**src/rtl/serial_arith_pkg.sv**
```systemverilog
// Shared types and helpers for the bit-serial arithmetic blocks.
package serial_arith_pkg;

    typedef enum logic [1:0] {
        IDLE,
        SHIFT,
        DONE
    } state_t;

    localparam int DEFAULT_WIDTH = 4;

    // Number of bits needed to count 0..value-1.
    function automatic int clog2(input int value);
        int result;
        int remaining;
        result    = 0;
        remaining = value - 1;
        while (remaining > 0) begin
            result    = result + 1;
            remaining = remaining >> 1;
        end
        return result;
    endfunction

endpackage

```
**src/rtl/full_subtractor.sv**
```systemverilog
// One-bit full subtractor: a - b - br, producing a difference bit and a borrow-out.
module full_subtractor (
    input  logic a,
    input  logic b,
    input  logic br,
    output logic diff,
    output logic bo
);

    assign diff = a ^ b ^ br;
    assign bo   = (~a & b) | (~(a ^ b) & br);

endmodule

```
**src/rtl/serial_subtractor.sv**
```systemverilog
// Bit-serial subtractor computing d = x - y - bin, LSB first, one bit per clock,
// with a start/done handshake and results that only update on completion.
module serial_subtractor
    import serial_arith_pkg::*;
#(
    parameter int WIDTH = DEFAULT_WIDTH
) (
    input  logic             clk,
    input  logic             rst_n,
    input  logic             start,
    input  logic [WIDTH-1:0] x,
    input  logic [WIDTH-1:0] y,
    input  logic             bin,
    output logic [WIDTH-1:0] d,
    output logic             bout,
    output logic             busy,
    output logic             done
);

    localparam int CNT_W = (clog2(WIDTH) < 1) ? 1 : clog2(WIDTH);

    state_t             state;
    state_t             next_state;
    logic [WIDTH-1:0]   xs;
    logic [WIDTH-1:0]   ys;
    logic [WIDTH-1:0]   rs;
    logic               br;
    logic [CNT_W-1:0]   cnt;
    logic               accept;
    logic               finish;
    logic               diff_bit;
    logic               borrow_bit;

    full_subtractor u_full_subtractor (
        .a    (xs[0]),
        .b    (ys[0]),
        .br   (br),
        .diff (diff_bit),
        .bo   (borrow_bit)
    );

    always_ff @(posedge clk or negedge rst_n) begin
        if (!rst_n) begin
            state <= IDLE;
        end else begin
            state <= next_state;
        end
    end

    // Start is only honoured when idle or completing, so DONE can chain straight into SHIFT.
    always_comb begin
        next_state = state;
        accept     = 1'b0;
        finish     = 1'b0;
        case (state)
            IDLE: begin
                if (start) begin
                    accept     = 1'b1;
                    next_state = SHIFT;
                end
            end
            SHIFT: begin
                if (cnt == CNT_W'(WIDTH - 1)) begin
                    finish     = 1'b1;
                    next_state = DONE;
                end
            end
            DONE: begin
                if (start) begin
                    accept     = 1'b1;
                    next_state = SHIFT;
                end else begin
                    next_state = IDLE;
                end
            end
            default: next_state = IDLE;
        endcase
    end

    assign busy = (state == SHIFT);
    assign done = (state == DONE);

    // Result bits enter at the MSB so after WIDTH shifts the LSB has reached bit 0.
    always_ff @(posedge clk or negedge rst_n) begin
        if (!rst_n) begin
            xs   <= '0;
            ys   <= '0;
            rs   <= '0;
            br   <= 1'b0;
            cnt  <= '0;
            d    <= '0;
            bout <= 1'b0;
        end else if (accept) begin
            xs  <= x;
            ys  <= y;
            br  <= bin;
            rs  <= '0;
            cnt <= '0;
        end else if (state == SHIFT) begin
            xs  <= xs >> 1;
            ys  <= ys >> 1;
            br  <= borrow_bit;
            rs  <= {diff_bit, rs[WIDTH-1:1]};
            cnt <= cnt + CNT_W'(1);
            if (finish) begin
                d    <= {diff_bit, rs[WIDTH-1:1]};
                bout <= borrow_bit;
            end
        end
    end

endmodule

```
**config.mk**
```make
export PLATFORM = asap7
export DESIGN_NAME = serial_subtractor
export DESIGN_NICKNAME = d
export VERILOG_FILES = /design/src/rtl/serial_arith_pkg.sv /design/src/rtl/full_subtractor.sv /design/src/rtl/serial_subtractor.sv
export SDC_FILE = /design/constraint.sdc
export NUM_CORES = 1
export LEC_CHECK = 0
export BUFFER_PORTS_ARGS = -buffer_cell BUFx2_ASAP7_75t_R
export CORE_MARGIN = 1
export CORE_UTILIZATION = 40
export CORNER = BC
export CTS_BUF_LIST = BUFx8_ASAP7_75t_R
export CTS_CLUSTER_DIAMETER = 5
export DETAILED_ROUTE_END_ITERATION = 7
export HOLD_SLACK_MARGIN = 3.0
export PLACE_DENSITY = 0.61
export SYNTH_ARGS = -nofsm -noshare
export SYNTH_HDL_FRONTEND = slang
export SYNTH_SLANG_ARGS = --single-unit
```
**constraint.sdc**
```tcl
# times in ps, capacitances in fF
create_clock -name clk -period 150 [get_ports clk]
set_input_delay 22.5 -clock clk [delete_from_list [all_inputs] [get_ports clk]]
set_output_delay 22.5 -clock clk [all_outputs]
set_load 3 [all_outputs]
```
Yosys cells after proc, flatten, opt, wreduce, memory -nomap -nowiden
Cells that the tools add are included.
Widths: inputs -> output; s select.
Storage, ports and cells
  input port bits: 12
  output and inout bits: 7
  memory bits (writable): 0
  word-level logic and storage cells: 45
  bits in latches: 0
  ROM bits: 0
  bits in registers: 22
  memories kept: 0
Operators by class
  magnitude comparators: 0
  multipliers: 0
  reductions and logical operators: 5
  equal/unequal tests: 5
  shift-type cells: 0
  bitwise logic cells: 8
  multiplexer cells: 18
  divide/modulo/power cells: 0
  add/sub/neg operators: 1
Operators by type and width (count)
  $mux 4: 6
  $mux 2: 4
  $mux 1: 7
  $pmux 2 s3: 1
  $eq 2x2->1 const B: 2
  $not 1->1: 3
  $reduce_and 3->1: 1
  $add 2x1->2 const B: 1
  $and 1x1->1: 2
  $eq 2x1->1 const B: 1
  $logic_not 2->1: 1
  $ne 2x1->1 const B: 1
  $ne 2x2->1 const B: 1
  $reduce_and 2->1: 1
  $reduce_bool 2->1: 1
  $reduce_or 2->1: 1
  $xor 1x1->1: 2
  $or 1x1->1: 1

Longest topological paths before layout
Gate-level depths: netlist of the first run.
  depth after elaboration: 6
  depth in mapped cells: 5
  gate-level depth less buffers: 5

Cells and area by module
A second synthesis of the first run with hierarchy kept.
Unflattened totals
  cells, all modules: 102
  area, all modules: 14.857 um^2
Modules (own cells, without submodules)
  serial_subtractor: instances 1, area an instance 14.507 um^2, cells an instance 99, seq. area each 7.961 um^2
  full_subtractor: instances 1, area an instance 0.350 um^2, cells an instance 3, seq. area each 0.000 um^2

Least setup slack after synthesis of the first run
Ideal clock, no wire load.
  kind: register to register
  start: reg ys[0]
  end: reg rs[3]
  arrival: 134.0 ps
  slack: 1.2 ps
  buffers on the path: 0
  library setup time: 14.8 ps
  data required time: 135.2 ps
  stages on the path, launching flop included: 6
  clock period less this slack: 148.8 ps
  cell sequence: DFFASRHQNx1 INVx1 FAx1 NAND2x1 OA211x2 NOR2x1
Between the ends
  word-level cells in the longest chain between the ends: 4
RTL lines
  from (decl): line serial_subtractor.sv:25  | logic [WIDTH-1:0] ys;
  from (signal assigned): line serial_subtractor.sv:95  | ys <= y;
  from (signal assigned): line serial_subtractor.sv:101  | ys <= ys >> 1;
  $xor 1x1->1 (2 in a row): line full_subtractor.sv:10  | assign diff = a ^ b ^ br;
  net diff_bit: line serial_subtractor.sv:31  | logic diff_bit;
  $mux 4: line serial_subtractor.sv:99  | end else if (state == SHIFT) begin
  $mux 4: line serial_subtractor.sv:93  | end else if (accept) begin
  to (signal assigned): line serial_subtractor.sv:103  | rs <= {diff_bit, rs[WIDTH-1:1]};
  to (decl): line serial_subtractor.sv:26  | logic [WIDTH-1:0] rs;
The timed path passes the listed nets, and every way through them passes these cells. The select of a mux whose other input is x is not followed.
A chain may end at the register's enable or synchronous reset.

Worst setup path after layout of the first run
  start: reg state[1]
  end: out done
Between the ends
  word-level cells in the longest chain between the ends: 1
RTL lines
  from (decl): line serial_subtractor.sv:22  | state_t state;
  from (signal assigned): line serial_subtractor.sv:46  | state <= next_state;
  $eq 2x2->1: line serial_subtractor.sv:81  | assign done = (state == DONE);
  to (decl): line serial_subtractor.sv:17  | output logic done
Every way passes these cells.

==> results of run 1 <==
==> report_power, final <==
group          internal, mW  switching (mW)  total [mW]
registers             0.364          0.0853       0.449
clock network        0.0931          0.0728       0.166
logic                 0.401           0.375       0.776
total                 0.858           0.533        1.39
==> area by class of cell <==
class / instances / area share, %
Tie cell: 21 / 4.11
Timing Repair inverter: 1 / 0.326
Sequential cell: 21 / 35.6
Clock buffer: 3 / 2.35
Timing Repair Buffer: 36 / 14.1
Tap cell: 46 / 6.00
Inverter: 17 / 3.85
Multi-Input combinational cell: 72 / 33.4
Clock inverter: 1 / 0.261
==> registers in the layout (all words and copies together), names as in the netlist <==
register,count
bout,1
br,1
cnt,2
d,4
rs,3
state,2
xs,4
ys,4
==> cell families after synthesis <==
family          Yosys count  share of synthesized area (%)
compound gates           37                           23.6
xor+xnor                  1                          0.947
fa+ha+maj                 1                           1.21
buf+inv                  25                           9.39
flops                    21                           47.0
other cells               1                          0.258
simple gates             33                           17.6
==> timing repair <==
action | CTS | global route
cloned | 2 | 0
gates resized for setup | 10 | 3
pin swaps | 1 | 1
hold endpoints to repair | 21 | 0
hold buffers | 1 | 0
setup buffers | 6 | 2
endpoints found under the setup margin | 3 | 6
==> path summary, 6_finish.rpt <==
kind	to
max	done
min	xs[1]$_DFFE_PN0P_
max reg2reg	rs[3]$_DFFE_PN0P_
min reg2reg	d[2]$_DFFE_PN0P_
max in group asynchronous	bout$_DFFE_PN0P_
min in group clk	xs[1]$_DFFE_PN0P_
==> cell usage after synthesis <==
| library cell | instances | area (um^2) |
|---|---|---|
| AO21x1 | 11 | 0.962 |
| AO21x2 | 1 | 0.102 |
| BUFx3 | 3 | 0.262 |
| INVx2 | 1 | 0.0583 |
| AND4x1 | 5 | 0.510 |
| TIEHIx1 | 1 | 0.0437 |
| AO32x1 | 3 | 0.350 |
| AOI211x1 | 1 | 0.175 |
| DFFASRHQNx1 | 21 | 7.96 |
| INVx1 | 15 | 0.656 |
| OAI21x1 | 4 | 0.467 |
| OA21x2 | 3 | 0.306 |
| OA211x2 | 7 | 0.816 |
| BUFx2 | 3 | 0.219 |
| NOR2x1 | 5 | 0.437 |
| AOI21x1 | 7 | 0.816 |
| XOR2x2 | 1 | 0.160 |
| AND2x2 | 9 | 0.787 |
| OR3x1 | 4 | 0.350 |
| FAx1 | 1 | 0.204 |
| NAND2x1 | 7 | 0.612 |
| INVx5 | 1 | 0.102 |
| BUFx6f | 2 | 0.292 |
| AND3x1 | 2 | 0.175 |
| OR4x1 | 1 | 0.102 |
==> metal layers <==
layer,vias up,part of all wire (%)
M2,720,37
M7,-,0
M5,0,4.0
M3,59,51
M6,0,0
M1,482,-
M4,15,6.9
==> per-stage QoR <==
stage	setup TNS (ps)	cells	util, %
after floorplan	0	139	-
after global placement	0	204	51.6
after detailed placement	-1.57	204	51.6
after CTS	-17.8	217	55.6
after global routing	-28.6	218	56.0
final	-18.5	218	56.0
==> results.yml, run 1 <==
global_routing:
  grt_util_m2_pct: 13.9
  grt_busiest_layer: "M3"
  grt_pass1_wl_um: 589
  groute.usage.overall_pct: 6.72
  grt_start_max_net_pins: 22
  grt_use_m3_pct: 14.4
  grt_pass1_vias: 1308
  m4_usage_pct: 1.97
  grt_overflow: 0
worst_setup_path:
  crit_path_start_kind: "flop"
  cp_num_cells: 4
  critPathLaunch: "state[1]$_DFFE_PN0P_"
  path_class: "reg2out"
  worstPathRequired_ps: 128
  reg2reg_slack_ps: -0.7
  crit_chain: "BUFx3, INVx5, AND2x4, BUFx6f"
  arrival_ps: 139
  cp_max_fo: 4
  path_buf_inv: 3
  reg2regPathDepth: 4
  end_kind: "output port"
  cp_slowest_cell: "DFFASRHQNx1"
  crit_family: "flip-flops"
  crit_path_max_incr_delay_ps: 49
  reg2reg_from: "xs[0]$_DFFE_PN0P_"
yosys:
  synth_cells: 119
  syn_area_um2: 16.9
  ys_seq_area_share_pct: 47.0
  syn_area_per_cell_um2: 0.142
  ys_seq_elements: 21
  netlist-cell-type-count: 25
  yosys_warnings: 1
sta:
  tightest_slew_ps: 71.8
  max_freq_mhz: 6200
  rsz0062_at_grt: "yes"
  slew_viol_final: 0
  period_share_pct: 108
  hold_violations: 0
  finalSetupViolCount: 3
  relSlewSlack_pct: 77.6
  timing.hold.ws_ps: 8.62
  layout_setup_ws_ps: -11.3
  finClkSkew_ps: 1.41
  min_period_ps: 161
clock_tree:
  path_clk_slew_ps: 12
  numCtsBuffers: 3
  clockBufferDepth: 2
  cts_sinks: 21
  cts-htree-levels: 1
  insertion_delay_ps: 34
  clockRootBuffer: "BUFx8"
  tritoncts: "done"
floorplanning:
  dieArea_um2: 72.3
  rows: 23
  core_area_um2: 39.9
  die_y_um: 8.51
  die_w_um: 8.51
  start_util_pct: 42.4
  ios: 19
detailed_routing:
  m2_length_um: 129
  vias: 1276
  post-route-drc-count: 0
  drtIter0Drc: 25
  post_drt_wl_per_cell_um: 1.60
  vias_per_cell: 5.85
  dr.pass1.iters: 3
  dr_wl_m3_um: 179
  dr_wl_m4_um: 24
  totalWireLength_um: 348
  detail-route-antenna-nets: 0
final_layout:
  area_growth_pct: 32.0
  design_area_um2: 22.4
  layout_common_cells: "21 x DFFASRHQNx1, 21 x TIEHIx1, 18 x BUFx2"
  regArea_um2: 7.96
  layout-drive-gt1-share_pct: 39.0
  nets: 186
  nFillCells: 227
  multi_input_area_um2: 7.46
  antenna_cells: 0
min_path:
  hp-class: "in2async"
placement:
  dp_hpwl_um: 227
  gp_congestion: 0.469
  placed_area_um2: 20.6
  port_buffers: 18
  dp_slack_ps: -1.57
job:
  drv_cap: 0
outcome:
  status: "finished, violations left"
  failed_checks: "setup timing"
pwr:
  powerDensity_mw_per_mm2: 62200
  p_leak_nw: 11.2
  design_power_total_mw: 1.39
  peakVddDrop_uv: 18300
(Power assumes the default switching activity.)
==> inputs of run 2 (changes only) <==
--- a/config.mk
+++ b/config.mk
@@ -7,13 +7,14 @@
 export LEC_CHECK = 0
 export BUFFER_PORTS_ARGS = -buffer_cell BUFx2_ASAP7_75t_R
 export CORE_MARGIN = 1
-export CORE_UTILIZATION = 40
+export CORE_UTILIZATION = 59
 export CORNER = BC
 export CTS_BUF_LIST = BUFx8_ASAP7_75t_R
 export CTS_CLUSTER_DIAMETER = 5
 export DETAILED_ROUTE_END_ITERATION = 7
 export HOLD_SLACK_MARGIN = 3.0
-export PLACE_DENSITY = 0.61
+export PLACE_DENSITY = 0.9
+export SETUP_SLACK_MARGIN = 40.0
 export SYNTH_ARGS = -nofsm -noshare
 export SYNTH_HDL_FRONTEND = slang
 export SYNTH_SLANG_ARGS = --single-unit
==> run 2 against run 1 <==
  * Critical path depth unchanged
  * The run still ends with setup timing unresolved
  * Critical path type unchanged
  * Global-route usage increased by 2.4 points
  * Sequential power about the same
  * Largest power group unchanged
==> results.yml, run 2 (synthesis gave the netlist of run 1 again) <==
sta:
  fin_tns_setup_ps: -68.1
  layout_setup_ws_ps: -15.0
  slew_viol_final: 0
  relSlewSlack_pct: 79.2
  min_period_ps: 165
  max_freq_mhz: 6060
  timing.hold.ws_ps: 8.08
  finClkSkew_ps: 1.10
  rsz0062_at_grt: "yes"
  hold_violations: 0
  tightest_slew_ps: 66.4
  finalSetupViolCount: 12
  period_share_pct: 110
detailed_routing:
  post_drt_wl_per_cell_um: 1.79
  post-route-drc-count: 0
  totalWireLength_um: 392
  drtIter0Drc: 17
  vias_per_cell: 6.30
  detail-route-antenna-nets: 0
  vias: 1380
  dr.pass1.iters: 2
global_routing:
  groute.usage.overall_pct: 9.09
  grt_pass1_vias: 1320
  grt_overflow: 0
  grt_pass1_wl_um: 597
  grt_start_max_net_pins: 22
final_layout:
  nFillCells: 90
  antenna_cells: 0
  layout-drive-gt1-share_pct: 41.4
  layout_common_cells: "23 x BUFx3, 21 x DFFASRHQNx1, 21 x TIEHIx1"
  area_growth_pct: 38.2
  final_common_cell: "BUFx3"
  design_area_um2: 23.4
  largest_registers: "d (4), xs (4), ys (4)"
  nets: 195
pwr:
  p_leak_nw: 12.5
  design_power_total_mw: 1.53
  powerDensity_mw_per_mm2: 65300
  peakVddDrop_uv: 35600
floorplanning:
  core_area_um2: 27.1
  die_w_um: 7.36
  die_y_um: 7.36
  start_util_pct: 62.4
  rows: 19
  dieArea_um2: 54.1
  ios: 19
clock_tree:
  cts-htree-levels: 1
  tritoncts: "done"
  numCtsBuffers: 3
  clockBufferDepth: 2
  cts_sinks: 21
  insertion_delay_ps: 34
  clockRootBuffer: "BUFx8"
  path_clk_slew_ps: 12
min_path:
  hp-class: "in2async"
placement:
  dp_slack_ps: -0.657
  placed_area_um2: 20.7
  gp_congestion: 0.483
  dp_hpwl_um: 221
  port_buffers: 18
worst_setup_path:
  crit_path_start_kind: "flop"
  reg2reg_slack_ps: -11
  arrival_ps: 143
  reg2reg_from: "ys[0]$_DFFE_PN0P_"
  path_class: "reg2out"
  end_kind: "output port"
  reg2regPathDepth: 5
  worstReg2RegEnd: "rs[3]$_DFFE_PN0P_"
  worstPathRequired_ps: 128
  cp_max_fo: 6
outcome:
  status: "finished, violations left"
  failed_checks: "setup timing"
job:
  drv_cap: 0
run 2: timing repair:
item	4_1_cts	5_1_grt
gates resized for setup	23	3
hold endpoints to repair	21	0
setup buffers	11	3
hold buffers	1	0
pin swaps	8	3
gates cloned	2	0
endpoints found under the setup margin	28	28
run 2: stage by stage:
step | cells | utilization [%]
5_1_grt | 219 | 86.2
3_3_place_gp | 198 | 76.4
2_1_floorplan | 139 | -
4_1_cts | 216 | 84.9
3_5_place_dp | 198 | 76.4
6_report | 219 | 86.2
run 2: cell type report:
class                      instances  area, um^2  area share, %
clock inverter                     1      0.0437          0.187
tie                               21       0.919           3.93
sequential                        21        7.96           34.0
tap                               38        1.11           4.74
multi-input combinational         72        7.58           32.4
timing repair buffer              45        4.34           18.6
clock buffer                       3       0.525           2.24
inverter                          17       0.875           3.74
timing repair inverter             1      0.0437          0.187
run 2: power by group:
part	internal, mW	switching [mW]
combinational	0.495	0.420
clock	0.0925	0.0697
sequential	0.364	0.0860
run 2: per-layer routing:
layer / routed length (um) / global-route usage [%] / vias to the layer above / share of wire, %
M2: 123 / 17.8 / 753 / 31
M4: 42 / 2.50 / 17 / 11
M5: 10 / 3.29 / 0 / 2.6
M6: 0 / 0 / 0 / 0
M7: 0 / 0 / - / 0
M3: 216 / 20.5 / 110 / 55
M1: - / - / 500 / -
run 2: worst max-delay path, cell delays in order (launching register included):
cell	delay (ps)
DFFASRHQNx1	54
BUFx3	21
INVx3	6
AND2x4	14
BUFx6f	12
run 2: worst max path at each step:
stage	start	to	slack (ps)
after detailed placement	ys[0]$_DFFE_PN0P_	rs[3]$_DFFE_PN0P_	-0.7
after global routing	state[0]$_DFFE_PN0P_	busy	-19
after floorplan	ys[0]$_DFFE_PN0P_	rs[3]$_DFFE_PN0P_	4
after CTS	state[0]$_DFFE_PN0P_	busy	-14
final	state[0]$_DFFE_PN0P_	busy	-15
after global placement	ys[0]$_DFFE_PN0P_	rs[3]$_DFFE_PN0P_	4
==> inputs of run 3 (changes only) <==
--- a/config.mk
+++ b/config.mk
@@ -13,6 +13,7 @@
 export CTS_CLUSTER_DIAMETER = 5
 export DETAILED_ROUTE_END_ITERATION = 7
 export HOLD_SLACK_MARGIN = 3.0
+export MAX_ROUTING_LAYER = M5
 export PLACE_DENSITY = 0.9
 export SETUP_SLACK_MARGIN = 40.0
 export SYNTH_ARGS = -nofsm -noshare
==> run 3 against run 2 <==
  * First-iteration DRC count up 18%
  * Maximum frequency is 0.13% higher
  * Global-route usage is 2.5 points higher
  * Clock-buffer cell count is the same
  * Routed wire length rose by 6.9%
  * The run still ends with setup timing unresolved
==> results.yml, run 3 (synthesis gave the netlist of run 1 again) <==
outcome:
  status: "finished, violations left"
  failed_checks: "setup timing"
final_layout:
  antenna_cells: 0
  layout-drive-gt1-share_pct: 45.0
  largest_registers: "d (4), xs (4), ys (4)"
  layout_common_cells: "26 x BUFx3, 21 x DFFASRHQNx1, 21 x TIEHIx1"
  final_util_pct: 90.4
  fin_cells: 227
  nets: 203
  area_growth_pct: 45.1
  final_common_cell: "BUFx3"
detailed_routing:
  totalWireLength_um: 419
  dr_wl_m3_um: 213
  dr.pass1.iters: 4
  post_drt_wl_per_cell_um: 1.85
  dr_wl_m4_um: 51
  drtIter0Drc: 20
  detail-route-antenna-nets: 0
  vias_per_cell: 6.24
  vias: 1416
  post-route-drc-count: 0
  m2_length_um: 140
  route.top_layer_used: "M5"
worst_setup_path:
  crit_path_start_kind: "flop"
  end_kind: "output port"
  path_class: "reg2out"
  reg2reg_from: "state[1]$_DFFE_PN0P_"
  reg2regPathDepth: 6
  cp_max_fo: 3
  critPathLaunch: "state[1]$_DFFE_PN0P_"
  reg2reg_slack_ps: -12
  arrival_ps: 142
  worstPathRequired_ps: 128
  worstReg2RegEnd: "rs[1]$_DFFE_PN0P_"
clock_tree:
  cts-htree-levels: 1
  tritoncts: "done"
  clockBufferDepth: 2
  numCtsBuffers: 3
  clockRootBuffer: "BUFx8"
  cts_sinks: 21
  insertion_delay_ps: 34
  path_clk_slew_ps: 12
placement:
  gp_congestion: 0.520
  dp_hpwl_um: 221
  dp_slack_ps: -0.404
  port_buffers: 18
  placed_cells: 198
sta:
  finalSetupViolCount: 20
  fin_tns_setup_ps: -158
  finClkSkew_ps: 1.27
  rsz0062_at_grt: "yes"
  max_freq_mhz: 6070
  hold_violations: 0
  layout_setup_ws_ps: -14.8
  period_share_pct: 110
  tightest_slew_ps: 66.3
  relSlewSlack_pct: 79.3
  slew_viol_final: 0
  timing.hold.ws_ps: 8.83
  min_period_ps: 165
pwr:
  powerDensity_mw_per_mm2: 65100
  p_leak_nw: 14.3
  peakVddDrop_uv: 35900
global_routing:
  grt_pass1_wl_um: 592
  grt_pass1_vias: 1318
  grt_overflow: 0
  grt_start_max_net_pins: 22
  groute.usage.overall_pct: 11.6
min_path:
  hp-class: "in2async"
floorplanning:
  core_area_um2: 27.1
  die_w_um: 7.36
  start_util_pct: 62.4
  die_y_um: 7.36
  ios: 19
  dieArea_um2: 54.1
  rows: 19
job:
  drv_cap: 0
## run 3: layer usage
| layer | up-vias | track usage, % |
|---|---|---|
| M1 | 516 | - |
| M6 | 0 | - |
| M2 | 765 | 19.6 |
| M3 | 121 | 18.8 |
| M7 | - | - |
| M5 | 0 | 3.37 |
| M4 | 14 | 1.69 |
## run 3: what timing repair did
item / in CTS / in global routing
setup endpoints to repair: 28 / 28
setup buffers: 11 / 11
hold buffers: 1 / 0
gates resized for setup: 23 / 14
pin swaps: 15 / 12
gates cloned: 2 / 0
endpoints found under the hold margin: 21 / 0
## run 3: cell type report
cell class | count | area, um^2
clock inverters | 1 | 0.0437
inverters | 17 | 0.875
tie cells | 21 | 0.919
well taps | 38 | 1.11
flip-flops and latches | 21 | 7.96
clock buffers | 3 | 0.525
repair buffers | 53 | 5.38
repair inverters | 1 | 0.102
fillers | 88 | 2.60
multi-input cells | 72 | 7.64
## run 3: worst max-delay path by stage
stage	cells after the start	to	slack, ps
floorplan	5	rs[3]$_DFFE_PN0P_	4
global placement	5	rs[3]$_DFFE_PN0P_	4
detailed placement	5	rs[3]$_DFFE_PN0P_	-0.4
CTS	4	done	-11
global route	4	done	-17
finish	4	done	-15
## run 3: through the flow
stage / power, mW / cell area (um^2)
finish: 1.60 / 24.6
global route: 1.64 / 24.6
CTS: 1.47 / 23.0
detailed placement: 1.17 / 20.7
global placement: 1.15 / 20.7
floorplan: 1.07 / 18.5
## run 3: critical path, stage by stage (launching register included)
cell and delay, ps:
DFFASRHQNx1 58, INVx5 10, BUFx6f 13, AND2x4 13, BUFx6f 12
## run 3: where the power goes
| group | internal (mW) | total (mW) | leakage (nW) | switching (mW) |
|---|---|---|---|---|
| clock network | 0.0924 | 0.161 | 0.473 | 0.0685 |
| registers | 0.364 | 0.458 | 2.43 | 0.0940 |
| logic | 0.550 | 0.980 | 11.4 | 0.430 |
| total | 1.01 | 1.60 | 14.3 | 0.593 |
